## src/rtl/seg_scan_driver.sv

```systemverilog
// Multiplexed seven-segment scan driver with frame-synchronous display
// updates, PWM brightness via 16 sub-slots per digit, and optional
// leading-zero suppression.
module seg_scan_driver #(
  parameter int unsigned NDIG = 8,
  parameter int unsigned DIV  = 100,
  parameter int unsigned LZS  = 0
) (
  input  logic              CLK,
  input  logic              RST_N,
  input  logic [4*NDIG-1:0] HEX_IN,
  input  logic [NDIG-1:0]   DISP_EN,
  input  logic [NDIG-1:0]   DP_IN,
  input  logic [3:0]        BRIGHT,
  input  logic              LOAD,
  output logic [6:0]        SEG,
  output logic              DP,
  output logic [NDIG-1:0]   AN,
  output logic              UPD_PEND,
  output logic              FRAME_SYNC
);

  localparam int unsigned PW = $clog2(DIV);
  localparam int unsigned DW = $clog2(NDIG);

  logic [PW-1:0]     r_pre;
  logic [3:0]        r_sub;
  logic [DW-1:0]     r_dig;
  logic [4*NDIG-1:0] r_stg_hex, r_act_hex;
  logic [NDIG-1:0]   r_stg_en, r_act_en, r_stg_dp, r_act_dp;
  logic              r_upd_pend;
  logic [6:0]        r_seg;
  logic              r_dp;
  logic [NDIG-1:0]   r_an;
  logic              r_fsync;

  logic       w_tick, w_bnd, w_supp, w_above_zero, w_lit;
  logic [3:0] w_code;
  logic [6:0] w_seg;

  assign w_tick = (r_pre == PW'(DIV - 1));
  assign w_bnd  = w_tick && (r_sub == 4'hF) && (r_dig == DW'(NDIG - 1));

  // NOTE: sequential state uses non-blocking assignments so every register
  // samples pre-edge values, independent of block ordering.
  always_ff @(posedge CLK or negedge RST_N) begin
    if (!RST_N) begin
      r_pre <= '0;
      r_sub <= '0;
      r_dig <= '0;
    end else begin
      r_pre <= w_tick ? '0 : r_pre + PW'(1);
      if (w_tick) begin
        r_sub <= r_sub + 4'd1;
        if (r_sub == 4'hF)
          r_dig <= (r_dig == DW'(NDIG - 1)) ? '0 : r_dig + DW'(1);
      end
    end
  end

  // Active data moves only at a frame boundary, and always from the pre-edge
  // staging contents, so a LOAD on the boundary edge lands in staging.
  always_ff @(posedge CLK or negedge RST_N) begin
    if (!RST_N) begin
      r_stg_hex  <= '0;
      r_stg_en   <= '0;
      r_stg_dp   <= '0;
      r_act_hex  <= '0;
      r_act_en   <= '0;
      r_act_dp   <= '0;
      r_upd_pend <= 1'b0;
    end else begin
      if (w_bnd && r_upd_pend) begin
        r_act_hex <= r_stg_hex;
        r_act_en  <= r_stg_en;
        r_act_dp  <= r_stg_dp;
      end
      if (LOAD) begin
        r_stg_hex  <= HEX_IN;
        r_stg_en   <= DISP_EN;
        r_stg_dp   <= DP_IN;
        r_upd_pend <= 1'b1;
      end else if (w_bnd) begin
        r_upd_pend <= 1'b0;
      end
    end
  end

  assign w_code = r_act_hex[4*r_dig +: 4];

  // NOTE: every always_comb output gets a default first so no path can
  // leave it unassigned and infer a latch.
  always_comb begin
    w_seg = 7'h7F;
    case (w_code)
      4'h0: w_seg = 7'h40;
      4'h1: w_seg = 7'h79;
      4'h2: w_seg = 7'h24;
      4'h3: w_seg = 7'h30;
      4'h4: w_seg = 7'h19;
      4'h5: w_seg = 7'h12;
      4'h6: w_seg = 7'h02;
      4'h7: w_seg = 7'h78;
      4'h8: w_seg = 7'h00;
      4'h9: w_seg = 7'h10;
      4'hA: w_seg = 7'h08;
      4'hB: w_seg = 7'h03;
      4'hC: w_seg = 7'h46;
      4'hD: w_seg = 7'h21;
      4'hE: w_seg = 7'h06;
      4'hF: w_seg = 7'h0E;
      default: w_seg = 7'h7F;
    endcase
  end

  // Walk down from the top digit; a digit is blank while it and everything
  // above it is zero or disabled. Digit 0 is never visited.
  always_comb begin
    w_above_zero = 1'b1;
    w_supp       = 1'b0;
    for (int k = NDIG - 1; k >= 1; k--) begin
      w_above_zero = w_above_zero & (!r_act_en[k] | (r_act_hex[4*k +: 4] == 4'h0));
      if (r_dig == DW'(k))
        w_supp = w_above_zero;
    end
  end

  assign w_lit = r_act_en[r_dig] && !((LZS != 0) && w_supp) && (r_sub < BRIGHT);

  always_ff @(posedge CLK or negedge RST_N) begin
    if (!RST_N) begin
      r_seg   <= 7'h7F;
      r_dp    <= 1'b1;
      r_an    <= '1;
      r_fsync <= 1'b0;
    end else begin
      r_seg   <= w_seg;
      r_dp    <= ~r_act_dp[r_dig];
      r_an    <= w_lit ? ~(NDIG'(1) << r_dig) : '1;
      r_fsync <= w_bnd;
    end
  end

  assign SEG        = r_seg;
  assign DP         = r_dp;
  assign AN         = r_an;
  assign UPD_PEND   = r_upd_pend;
  assign FRAME_SYNC = r_fsync;

endmodule

```

## config.mk

```make
export PLATFORM = ihp-sg13g2
export DESIGN_NAME = seg_scan_driver
export DESIGN_NICKNAME = d
export VERILOG_FILES = /design/src/rtl/seg_scan_driver.sv
export SDC_FILE = /design/constraint.sdc
export NUM_CORES = 1
export LEC_CHECK = 0
export BUFFER_PORTS_ARGS = -buffer_cell sg13g2_buf_2
export CORE_ASPECT_RATIO = 0.8
export CORE_MARGIN = 18
export CORE_UTILIZATION = 55
export DETAILED_ROUTE_END_ITERATION = 12
export PLACE_DENSITY_LB_ADDON = 0.1
export SLEW_MARGIN = 20
export SYNTH_ARGS = -nofsm -noshare
export SYNTH_HDL_FRONTEND = slang
export SYNTH_SLANG_ARGS = --single-unit
```

## constraint.sdc

```tcl
create_clock -name CLK -period 1.5 [get_ports CLK]
set_input_delay 0.3 -clock CLK [delete_from_list [all_inputs] [get_ports CLK]]
set_output_delay 0.3 -clock CLK [all_outputs]
set_load 0.005 [all_outputs]
```

Yosys cells after proc, flatten, opt, wreduce, memory -nomap -nowiden
Memory sizes are Yosys's and may differ from the RTL's. A register that Yosys moved wholly into a read port is not among the register bits.
Index checks and enable logic that the tools add are counted.
{"block": "op_classes", "eq_ne": 3, "addsub": 3, "reduce_logical": 7, "bitwise_logic": 2, "shift": 2, "magnitude_cmp": 2, "muxes": 9}
{"cell": "32-bit by 6-bit variable part select with 4-bit output", "n": 1}
{"cell": "8-bit 2-to-1 mux", "n": 1}
{"cell": "8-bit NOT", "n": 1}
{"cell": "1-bit by 3-bit left shift with 8-bit output (first input constant)", "n": 1}
{"cell": "7-bit by 1-bit adder with 7-bit output (second input constant)", "n": 1}
{"cell": "7-bit == test (second input constant)", "n": 1}
{"cell": "7-bit 2-to-1 mux", "n": 1}
{"cell": "1-bit binary-select mux with 3-bit select", "n": 2}
{"cell": "4-bit by 1-bit adder with 4-bit output (second input constant)", "n": 1}
{"cell": "4-bit == test (second input constant)", "n": 1}
{"cell": "1-bit logical AND", "n": 4}
{"cell": "3-bit by 4-bit < comparator with 1-bit output (second input constant)", "n": 1}
{"cell": "4-bit < comparator", "n": 1}
{"cell": "1-bit 2-to-1 mux", "n": 4}
{"cell": "3-bit by 1-bit adder with 3-bit output (second input constant)", "n": 1}
{"cell": "3-bit == test (second input constant)", "n": 1}
{"cell": "3-bit 2-to-1 mux", "n": 1}
{"cell": "2-bit AND reduction", "n": 1}
{"cell": "2-bit nonzero test", "n": 1}
{"cell": "1-bit logical NOT", "n": 1}
{"cell": "1-bit NOT", "n": 1}
{"block": "word_totals", "word_cells": 42, "out_inout_bits": 18, "ff_bits": 121, "mem_count": 1, "romBits": 112}
{"memory": "(no name shown)", "depth": 16, "word_bits": 7, "rd": 1, "rd_clocked_by_memory_dff": 1, "write_ports": 0, "line": "95", "rtl": "case (w_code)"}

Depth between registers and ports, before layout
Gate-level depths: netlist (run 1).
{"block": "logic_depth", "word_depth": 5, "depth_mapped": 10, "ltp_nobuf": 6}

Worst setup path before layout (run 1)
No wires, ideal clock.
{"block": "synth_path", "kind": "register to register", "from": "register r_pre[0]", "to": "register r_act_hex[28]", "n_path_buf": 5, "required_time_ps": 1382, "arrival_ps": 1198, "setup_slack_ps": 184, "path_stages_with_launch": 11, "path_cell_list": "dfrbpq_1 and2_1 buf_8 nand3_1 buf_4 nor3_2 nand4_1 buf_4 buf_16 buf_16 mux2_1"}
{"block": "synth_between", "elab_chain_len": 4}
{"element": "start, declared", "line": "26", "rtl": "logic [PW-1:0] r_pre;"}
{"element": "start signal, assigned", "line": "52", "rtl": "r_pre <= w_tick ? '0 : r_pre + PW'(1);"}
{"element": "7-bit == test", "line": "41", "rtl": "assign w_tick = (r_pre == PW'(DIV - 1));"}
{"element": "1-bit logical AND (2 in a row)", "line": "42", "rtl": "assign w_bnd = w_tick && (r_sub == 4'hF) && (r_dig == DW'(NDIG - 1));"}
{"element": "1-bit logical AND", "line": "73", "rtl": "if (w_bnd && r_upd_pend) begin"}
{"element": "end signal, assigned", "line": "74", "rtl": "r_act_hex <= r_stg_hex;"}
{"element": "end, declared", "line": "29", "rtl": "logic [4*NDIG-1:0] r_stg_hex, r_act_hex;"}
Every way passes these cells.
A chain may end at the register's enable or synchronous reset.

Final worst setup path (run 1)
{"block": "layout_path", "from": "register r_pre[3]", "to": "register r_act_dp[3]"}
{"block": "layout_between", "elab_chain_len": 4}
{"element": "7-bit == test", "line": "41"}
{"element": "1-bit logical AND (2 in a row)", "line": "42"}
{"element": "1-bit logical AND", "line": "73"}
{"element": "end signal, assigned", "line": "76", "rtl": "r_act_dp <= r_stg_dp;"}
{"element": "end, declared", "line": "30", "rtl": "logic [NDIG-1:0] r_stg_en, r_act_en, r_stg_dp, r_act_dp;"}
Every way passes these cells.

==> results of run 1 <==
-- stage by stage --
stage	TNS [ns]	std cells
2_1_floorplan	0	402
3_3_place_gp	0	515
3_5_place_dp	-0.01331	515
4_1_cts	0	564
5_1_grt	-1.123	566
6_report	0	566
-- worst reg2reg max path, stage delays in order (launching register included) --
cell      delay [ns]
dfrbpq_1        0.21
nor2_1          0.11
nand3_1         0.17
nor3_2          0.15
nand4_1         0.14
buf_2           0.12
buf_4           0.10
buf_2           0.14
mux2_1          0.15
-- placed cells by master, fill, tap and decap left out, drive strengths merged, types with 2 or more instances in the layout --
master / count
buf: 188
dfrbpq: 128
mux2: 108
inv: 26
nor2: 19
nand3: 12
nand2: 12
o21ai: 10
xnor2: 8
nor3: 8
mux4: 7
nand2b: 7
a22oi: 5
a21oi: 4
nor2b: 3
and2: 3
and3: 3
xor2: 3
nand4: 3
or4: 2
a21o: 2
nor4: 2
-- power by group --
group | internal [mW] | total, mW | switching (mW)
logic | 0.126 | 0.219 | 0.0925
clock network | 3.15 | 4.37 | 1.22
registers | 4.70 | 4.74 | 0.0442
-- state kept, by name, indices dropped and copies added, names as in the netlist, 7 cells and up --
signal     count
r_act_en       8
r_stg_en       8
r_stg_dp       8
AN             8
r_act_dp       8
r_act_hex     32
r_stg_hex     32
r_pre          7
SEG            7
-- what timing repair did --
action,4_1_cts,5_1_grt
setup buffers,0,2
pin swaps,0,3
setup endpoints to repair,2,45
gates resized for setup,2,6
-- synthesized netlist by cell type --
| master | number | area, µm² |
|---|---|---|
| dfrbpq_1 | 128 | 6271 |
| mux2_1 | 108 | 1960 |
| inv_1 | 26 | 141.5 |
| nor2_1 | 19 | 137.9 |
| nand3_1 | 12 | 108.9 |
| nand2_1 | 11 | 79.83 |
| o21ai_1 | 10 | 90.72 |
| xnor2_1 | 8 | 116.1 |
| buf_1 | 7 | 50.80 |
| mux4_1 | 7 | 266.7 |
| nand2b_1 | 7 | 63.50 |
| nor3_1 | 7 | 63.50 |
| a22oi_1 | 5 | 54.24 |
| buf_2 | 5 | 45.36 |
| buf_8 | 5 | 117.9 |
| a21oi_1 | 4 | 36.29 |
| buf_4 | 4 | 58.06 |
| and2_1 | 3 | 27.22 |
| and3_1 | 3 | 38.10 |
| buf_16 | 3 | 136.1 |
| nand4_1 | 3 | 32.66 |
| nor2b_1 | 3 | 27.22 |
| xor2_1 | 3 | 43.55 |
| a21o_1 | 2 | 25.40 |
| nor4_1 | 2 | 21.77 |
| or4_1 | 2 | 29.03 |
| a221oi_1 | 1 | 14.52 |
| and4_1 | 1 | 14.52 |
| nand2_2 | 1 | 10.89 |
| nor3_2 | 1 | 16.33 |
| or2_1 | 1 | 9.072 |
-- layout make-up --
type / instances / area, µm² / share of cell area
Multi-Input combinational cell: 224 / 3306 / 0.2659
Clock buffer: 49 / 1504 / 0.1210
Timing Repair Buffer: 139 / 1207 / 0.09705
Inverter: 26 / 141.5 / 0.01138
Sequential cell: 128 / 6274 / 0.5047
-- routing by layer --
layer	part of all wire	vias to the layer above
Metal4	0.018	0
Metal2	0.52	1557
Metal1	-	1856
Metal3	0.46	41
Metal5	0	-
-- logic make-up after synthesis --
family,share of synthesized area
simple gates,0.06731
buf+inv,0.05439
compound gates,0.02188
mux,0.2203
xor+xnor,0.01580
flops,0.6204
-- worst max path at each step --
stage	start	end	slack, ns	depth (start not counted)
6_report	r_pre[3]	r_act_dp[3]	0.08	8
5_1_grt	r_pre[3]	r_act_dp[1]	-0.06	8
4_1_cts	r_pre[3]	r_act_hex[25]	0.02	7
3_5_place_dp	r_dig[2]	SEG[0]	-0.01	8
3_3_place_gp	r_dig[2]	SEG[4]	0.06	8
2_1_floorplan	r_pre[0]	r_act_hex[28]	0.18	10
==> impl_metrics.yaml, run 1 <==
cells_and_area:
  area_delta_synth_final_pct: 22.99
  final_net_count: 623
  drive_gt1_frac: 0.2544
  n_antenna_cell: 0
  final_area_mm2: 0.01243
  fill_cells: 758
  utilization: 0.7017
clock_network:
  clock-root-buffer: "buf_8"
  htreeDepth: 5
  cts_buffers: 49
  cts_max_path_buffers: 3
  cts_sinks: 128
  holdBufCountCts: 0
  clk_latency_ns: 0.36
  clk_pin_slew_ns: 0.02
  cts_tree: "built"
critical_path:
  crit_path_max_fanout: 8
  cp_cell_sequence: "nor2_1 -> nand3_1 -> nor3_2 -> nand4_1 -> buf_2 -> buf_4 -> buf_2 -> mux2_1"
  rr_endpoint: "r_act_dp[3]"
  critical_path_class: "flip-flop to flip-flop"
  max_stage_delay_ns: 0.21
  crit_family: "simple AND/OR/NAND/NOR gates"
  path_buf_inv: 3
  rrSetupSlack_ns: 0.08
  cp_common_cell: "buf_2"
  reg2reg_from: "r_pre[3]"
  worstRegToRegCells: 8
  cp_slowest_cell: "dfrbpq_1"
  end_kind: "flip-flop"
  critPathLaunchType: "flip-flop"
  worst-endpoint-arrival_ns: 1.66
  crit_required_ns: 1.74
status:
  violations: "max-fanout violations"
  status: "finished, violations left"
power:
  leakage_nw: 434.3
  ir_worst_vdd_mv: 17.20
  p_per_area_mw_per_mm2: 750.8
  power_mw: 9.334
synthesis:
  yosysWarnings: 1
  yosysSeqAreaShare: 0.6204
  synthCells: 402
  ys_ff_latch: 128
  synth.cell_area_mm2: 0.01011
  synth_cell_type_count: 31
  avgSynthCellArea_um2: 25.14
  syn_nets: 457
global_routing:
  gr-usage-metal2: 0.1936
  grt_pass1_wl_um: 25650
  top_usage_layer: "Metal2"
  metal3_usage: 0.1253
  grt_max_degree: 17
  grt_use_total: 0.07741
  overflow: 0
  grt_pass1_vias: 3823
  use_metal4: 0
  antenna_found_initial: 0
placed_design:
  placed_cell_area_mm2: 0.01088
  dp_slack_ns: -0.01331
  portBuffers: 72
  place.gp.congestion: 0.4991
  dp_hpwl_um: 12000
route:
  num_vias: 3454
  wl_metal2_um: 8522
  wl_metal3_um: 7479
  drtIter0Drc: 136
  route.metal4.wl_um: 291
  ant_nets: 0
  drc: 0
  firstDrtPassIters: 4
  wl_per_cell_um: 28.79
  wirelength_um: 16290
  routed_via_density: 6.102
timing:
  fin_crit_sh: 0.9467
  final-hold-violation-count: 0
  drv_fanout: 1
  finalClockSkew_ns: 0.005586
  finalWorstSetupSlack_ns: 0.07995
  worst_pin_slew_ns: 0.2667
  finalSetupViolCount: 0
  hold_slack_ns: 0.1273
  period_minus_slack_ns: 1.420
  slew_headroom: 0.8937
  slew_violations: 0
  max_freq_mhz: 704.2
floorplanning:
  initial_core_util: 0.5705
  io_pins: 73
  fp.coreArea_mm2: 0.01772
  die_y_um: 157.3
  die_x_um: 187.6
  rows: 31
  fp.dieArea_mm2: 0.02950
  tap_cells: 0
hold_path:
  min_to: "r_stg_en[3]"
  min_path_cells: 2
  hold_start: "DISP_EN[3]"
  hold_path.class: "input port to flip-flop"
job:
  drv_cap: 0
Power figures use the tool's default switching activity.
==> run 2: changes to the inputs <==
--- a/config.mk
+++ b/config.mk
@@ -10,7 +10,7 @@
 export CORE_MARGIN = 18
 export CORE_UTILIZATION = 55
 export DETAILED_ROUTE_END_ITERATION = 12
-export PLACE_DENSITY_LB_ADDON = 0.1
+export PLACE_DENSITY = 0.81
 export SLEW_MARGIN = 20
 export SYNTH_ARGS = -nofsm -noshare
 export SYNTH_HDL_FRONTEND = slang
==> run 2 against run 1 <==
Largest power group unchanged. The run still ends with max-fanout violations unresolved. Critical path depth down 1. Sequential cell count unchanged. Non-clock buffer count unchanged. Largest cell class unchanged.
==> impl_metrics.yaml, run 2 (synthesized netlist as in run 1, its figures left out) <==
status:
  status: "finished, violations left"
  violations: "max-fanout violations"
cells_and_area:
  multi_input_area_mm2: 0.003299
  area_delta_synth_final_pct: 23.05
  fill_cells: 714
  register_area_mm2: 0.006271
  final_common_cell: "dfrbpq_1"
  finalNonFillerCells: 566
  n_antenna_cell: 0
  drive_gt1_frac: 0.2562
  final_cell_mix: "dfrbpq_1 (128), mux2_1 (108), buf_2 (88), buf_1 (46), buf_8 (35)"
  final_net_count: 623
  reg_top3: "r_act_hex (32), r_stg_hex (32)"
timing:
  finalClockSkew_ns: 0.007176
  final-hold-violation-count: 0
  rsz0062_at_grt: "true"
  period_minus_slack_ns: 1.421
  fin_crit_sh: 0.9475
  finalSetupViolCount: 0
  slew_violations: 0
  drv_fanout: 1
  max_freq_mhz: 703.6
  fin_tns_setup_ns: 0
  slew_headroom: 0.8990
  worst_pin_slew_ns: 0.2532
  hold_slack_ns: 0.1246
global_routing:
  overflow: 0
  antenna_found_initial: 0
  grt_pass1_wl_um: 25540
  grt_max_degree: 17
  grt_pass1_vias: 3786
  grt_use_total: 0.07634
critical_path:
  crit_path_max_fanout: 7
  worstRegToRegCells: 7
  rrSetupSlack_ns: 0.08
  worst-endpoint-arrival_ns: 1.65
  rr_endpoint: "SEG[5]"
  end_kind: "flip-flop"
  reg2reg_from: "r_dig[0]"
  critical_path_class: "flip-flop to flip-flop"
  critPathLaunchType: "flip-flop"
  cp-startpoint: "r_dig[0]"
  crit_required_ns: 1.73
  crit_path_end: "SEG[5]"
clock_network:
  cts_max_path_buffers: 3
  htreeDepth: 5
  cts_sinks: 128
  cts_buffers: 49
  clk_latency_ns: 0.36
  clock-root-buffer: "buf_8"
  cts_tree: "built"
  clk_pin_slew_ns: 0.02
route:
  drc: 0
  drtIter0Drc: 139
  firstDrtPassIters: 4
  num_vias: 3492
  routed_via_density: 6.170
  wirelength_um: 16160
  ant_nets: 0
  wl_per_cell_um: 28.56
job:
  drv_cap: 0
floorplanning:
  io_pins: 73
  initial_core_util: 0.5705
  fp.coreArea_mm2: 0.01772
  fp.dieArea_mm2: 0.02950
  tap_cells: 0
  die_x_um: 187.6
  rows: 31
  die_y_um: 157.3
placed_design:
  place.gp.congestion: 0.4958
  dp_hpwl_um: 11770
  portBuffers: 72
  placed_cells: 509
power:
  p_per_area_mw_per_mm2: 751.5
  leakage_nw: 444.0
  ir_worst_vdd_mv: 6.078
hold_path:
  hold_path.class: "input port to flip-flop"
-- run 2: power breakdown --
group | switching [mW] | internal, mW
Sequential | 0.0470 | 4.70
Clock | 1.23 | 3.15
Combinational | 0.0928 | 0.127
-- run 2: final cells by class --
| cell class | instances | area share |
|---|---|---|
| multi-input combinational | 224 | 0.2652 |
| inverter | 26 | 0.01138 |
| clock buffer | 49 | 0.1209 |
| timing repair buffer | 139 | 0.09832 |
| sequential | 128 | 0.5042 |
-- run 2: worst min path at each step --
| stage | slack [ns] | endpoint | cells past startpoint | start |
|---|---|---|---|---|
| 2_1_floorplan | 0.25 | r_pre[0] | 1 | r_pre[0] |
| 3_3_place_gp | 0.26 | r_pre[0] | 1 | r_pre[0] |
| 3_5_place_dp | 0.26 | r_pre[1] | 1 | r_pre[1] |
| 4_1_cts | 0.10 | r_stg_hex[7] | 2 | HEX_IN[7] |
| 5_1_grt | 0.10 | r_stg_hex[7] | 2 | HEX_IN[7] |
| 6_report | 0.12 | r_stg_hex[29] | 2 | HEX_IN[29] |
-- run 2: critical path: stages (launching register included) --
cell,delay [ns]
dfrbpq_1,0.26
buf_2,0.17
nand2b_1,0.11
o21ai_1,0.07
o21ai_1,0.21
nand3_1,0.21
a21o_1,0.17
a22oi_1,0.09
-- run 2: routing by layer --
layer   vias up  global-route usage  wire, µm
Metal1     1849                   -         -
Metal2     1601              0.1950      8553
Metal4        2                   0       258
Metal5        -                   0        30
Metal3       40              0.1206      7322
-- run 2: repair_timing --
item,CTS,global route
setup buffers,0,8
endpoints found under the setup margin,0,6
hold buffers,0,0
gates resized for setup,0,4
endpoints found under the hold margin,0,0
-- run 2: through the flow --
step	worst slack (ns)	power, mW	utilization	area [µm²]
floorplan	0.1844	4.857	-	10110
global placement	0.08664	4.987	0.6125	10850
detailed placement	0.03385	4.997	0.6125	10850
CTS	0.04982	9.390	0.6974	12360
global route	-0.008953	9.587	0.7020	12440
finish	0.07870	9.347	0.7020	12440
==> run 3: changes to the inputs <==
--- a/config.mk
+++ b/config.mk
@@ -8,9 +8,8 @@
 export BUFFER_PORTS_ARGS = -buffer_cell sg13g2_buf_2
 export CORE_ASPECT_RATIO = 0.8
 export CORE_MARGIN = 18
-export CORE_UTILIZATION = 55
+export CORE_UTILIZATION = 43
 export DETAILED_ROUTE_END_ITERATION = 12
-export PLACE_DENSITY = 0.81
 export SLEW_MARGIN = 20
 export SYNTH_ARGS = -nofsm -noshare
 export SYNTH_HDL_FRONTEND = slang
==> run 3 against run 2 <==
The flow still finishes with violations (max-fanout violations). Clock-buffer cell count stayed put. Routed wire length is 2.5% higher. Combinational power about the same. Highest routed layer is now Metal4. First-iteration DRC count up 22%. Fmax increased by 0.36%. Largest cell class unchanged. Global-route usage down 1.2 points. Via count hardly changed. Die area rose by 22%. Critical path depth stayed put. Sequential cell count unchanged. Sequential share of layout area is 0.066 points lower. Core utilization decreased by 17 points.
==> impl_metrics.yaml, run 3 (synthesized netlist as in run 1, its figures left out) <==
status:
  status: "finished, violations left"
  violations: "max-fanout violations"
timing:
  fin_crit_sh: 0.9441
  finalClockSkew_ns: 0.009372
  period_minus_slack_ns: 1.416
  worst_pin_slew_ns: 0.2825
  final-hold-violation-count: 0
  slew_headroom: 0.8873
  max_freq_mhz: 706.1
  drv_fanout: 1
  slew_violations: 0
  finalSetupViolCount: 0
  hold_slack_ns: 0.1236
  finalWorstSetupSlack_ns: 0.08379
cells_and_area:
  finalNonFillerCells: 572
  fill_cells: 1227
  final_common_cell: "dfrbpq_1"
  final_cell_mix: "dfrbpq_1 (128), mux2_1 (108), buf_2 (85), buf_1 (54), buf_8 (33)"
  n_antenna_cell: 0
  drive_gt1_frac: 0.2483
  area_delta_synth_final_pct: 23.21
  final_net_count: 629
  reg_top3: "r_act_hex (32), r_stg_hex (32)"
floorplanning:
  io_pins: 73
  fp.dieArea_mm2: 0.03591
  die_x_um: 207.4
  die_y_um: 173.1
  rows: 36
  fp.coreArea_mm2: 0.02325
  tap_cells: 0
  initial_core_util: 0.4347
route:
  num_vias: 3489
  drtIter0Drc: 170
  drc: 0
  wirelength_um: 16570
  routed_via_density: 6.100
  ant_nets: 0
  wl_per_cell_um: 28.96
  firstDrtPassIters: 4
placed_design:
  place.gp.congestion: 0.4833
  dp_slack_ns: 0.02697
  dp_hpwl_um: 12150
  portBuffers: 72
  placed_cells: 518
global_routing:
  grt_max_degree: 17
  grt_pass1_vias: 3849
  overflow: 0
  antenna_found_initial: 0
  grt_pass1_wl_um: 26220
  grt_use_total: 0.06428
critical_path:
  cp_slowest_cell: "dfrbpq_1"
  cp-startpoint: "r_dig[2]"
  critPathLaunchType: "flip-flop"
  max_stage_delay_ns: 0.27
  reg2reg_from: "r_dig[2]"
  worstRegToRegCells: 7
  worst-endpoint-arrival_ns: 1.66
  crit_required_ns: 1.74
  crit_family: "simple AND/OR/NAND/NOR gates"
  crit_path_max_fanout: 6
  path_depth: 7
  cp_common_cell: "nor3_1"
  end_kind: "flip-flop"
  rrSetupSlack_ns: 0.08
  cp_cell_sequence: "buf_4 -> mux2_1 -> nor3_1 -> or4_1 -> buf_1 -> and4_1 -> nor3_1"
  path_buf_inv: 2
  critical_path_class: "flip-flop to flip-flop"
clock_network:
  cts_buffers: 49
  cts_tree: "built"
  clock-root-buffer: "buf_8"
  htreeDepth: 5
  cts_sinks: 128
  clk_pin_slew_ns: 0.02
  clk_latency_ns: 0.37
  cts_max_path_buffers: 3
hold_path:
  hold_start: "HEX_IN[0]"
  min_path_cells: 2
  hold_path.class: "input port to flip-flop"
power:
  p_per_area_mw_per_mm2: 751.6
  ir_worst_vdd_mv: 8.952
  leakage_nw: 772.5
job:
  drv_cap: 0
## run 3: through the flow
step | cell area (µm²) | utilization | power [mW] | TNS, ns
finish | 12450 | 0.5356 | 9.361 | 0
global route | 12450 | 0.5356 | 9.624 | -0.04382
CTS | 12390 | 0.5329 | 9.420 | 0
detailed placement | 10890 | 0.4682 | 5.001 | 0
global placement | 10870 | 0.4675 | 4.995 | 0
floorplan | 10110 | - | 4.857 | 0
## run 3: layout make-up
type / instances / area, µm² / area share
clock buffer: 49 / 1504 / 0.1208
multi-input combinational: 224 / 3288 / 0.2640
timing repair buffer: 145 / 1250 / 0.1004
inverter: 26 / 141.5 / 0.01136
sequential: 128 / 6271 / 0.5035
## run 3: path summary, 6_finish.rpt
path,to
setup / recovery,SEG[2]
hold / removal,r_stg_hex[0]
setup reg to reg,SEG[2]
hold reg to reg,r_pre[0]
max in group asynchronous,r_stg_hex[13]
min in group asynchronous,r_pre[0]
## run 3: per-layer routing
layer / vias up / routed length (µm) / global-route usage
Metal1: 1857 / - / -
Metal2: 1574 / 8693 / 0.1520
Metal3: 58 / 7660 / 0.1089
Metal4: 0 / 211 / 0
Metal5: - / 0 / 0
## run 3: timing repair
| action | CTS | global route |
|---|---|---|
| hold endpoints to repair | 0 | 0 |
| setup endpoints to repair | 0 | 24 |
| hold buffers | 0 | 0 |
| setup buffers | 0 | 5 |
| resized for setup | 0 | 5 |
## run 3: report_power, final
part	internal, mW	switching (mW)	total [mW]
clock	3.15	1.24	4.40
combinational	0.129	0.0931	0.223
sequential	4.70	0.0452	4.74
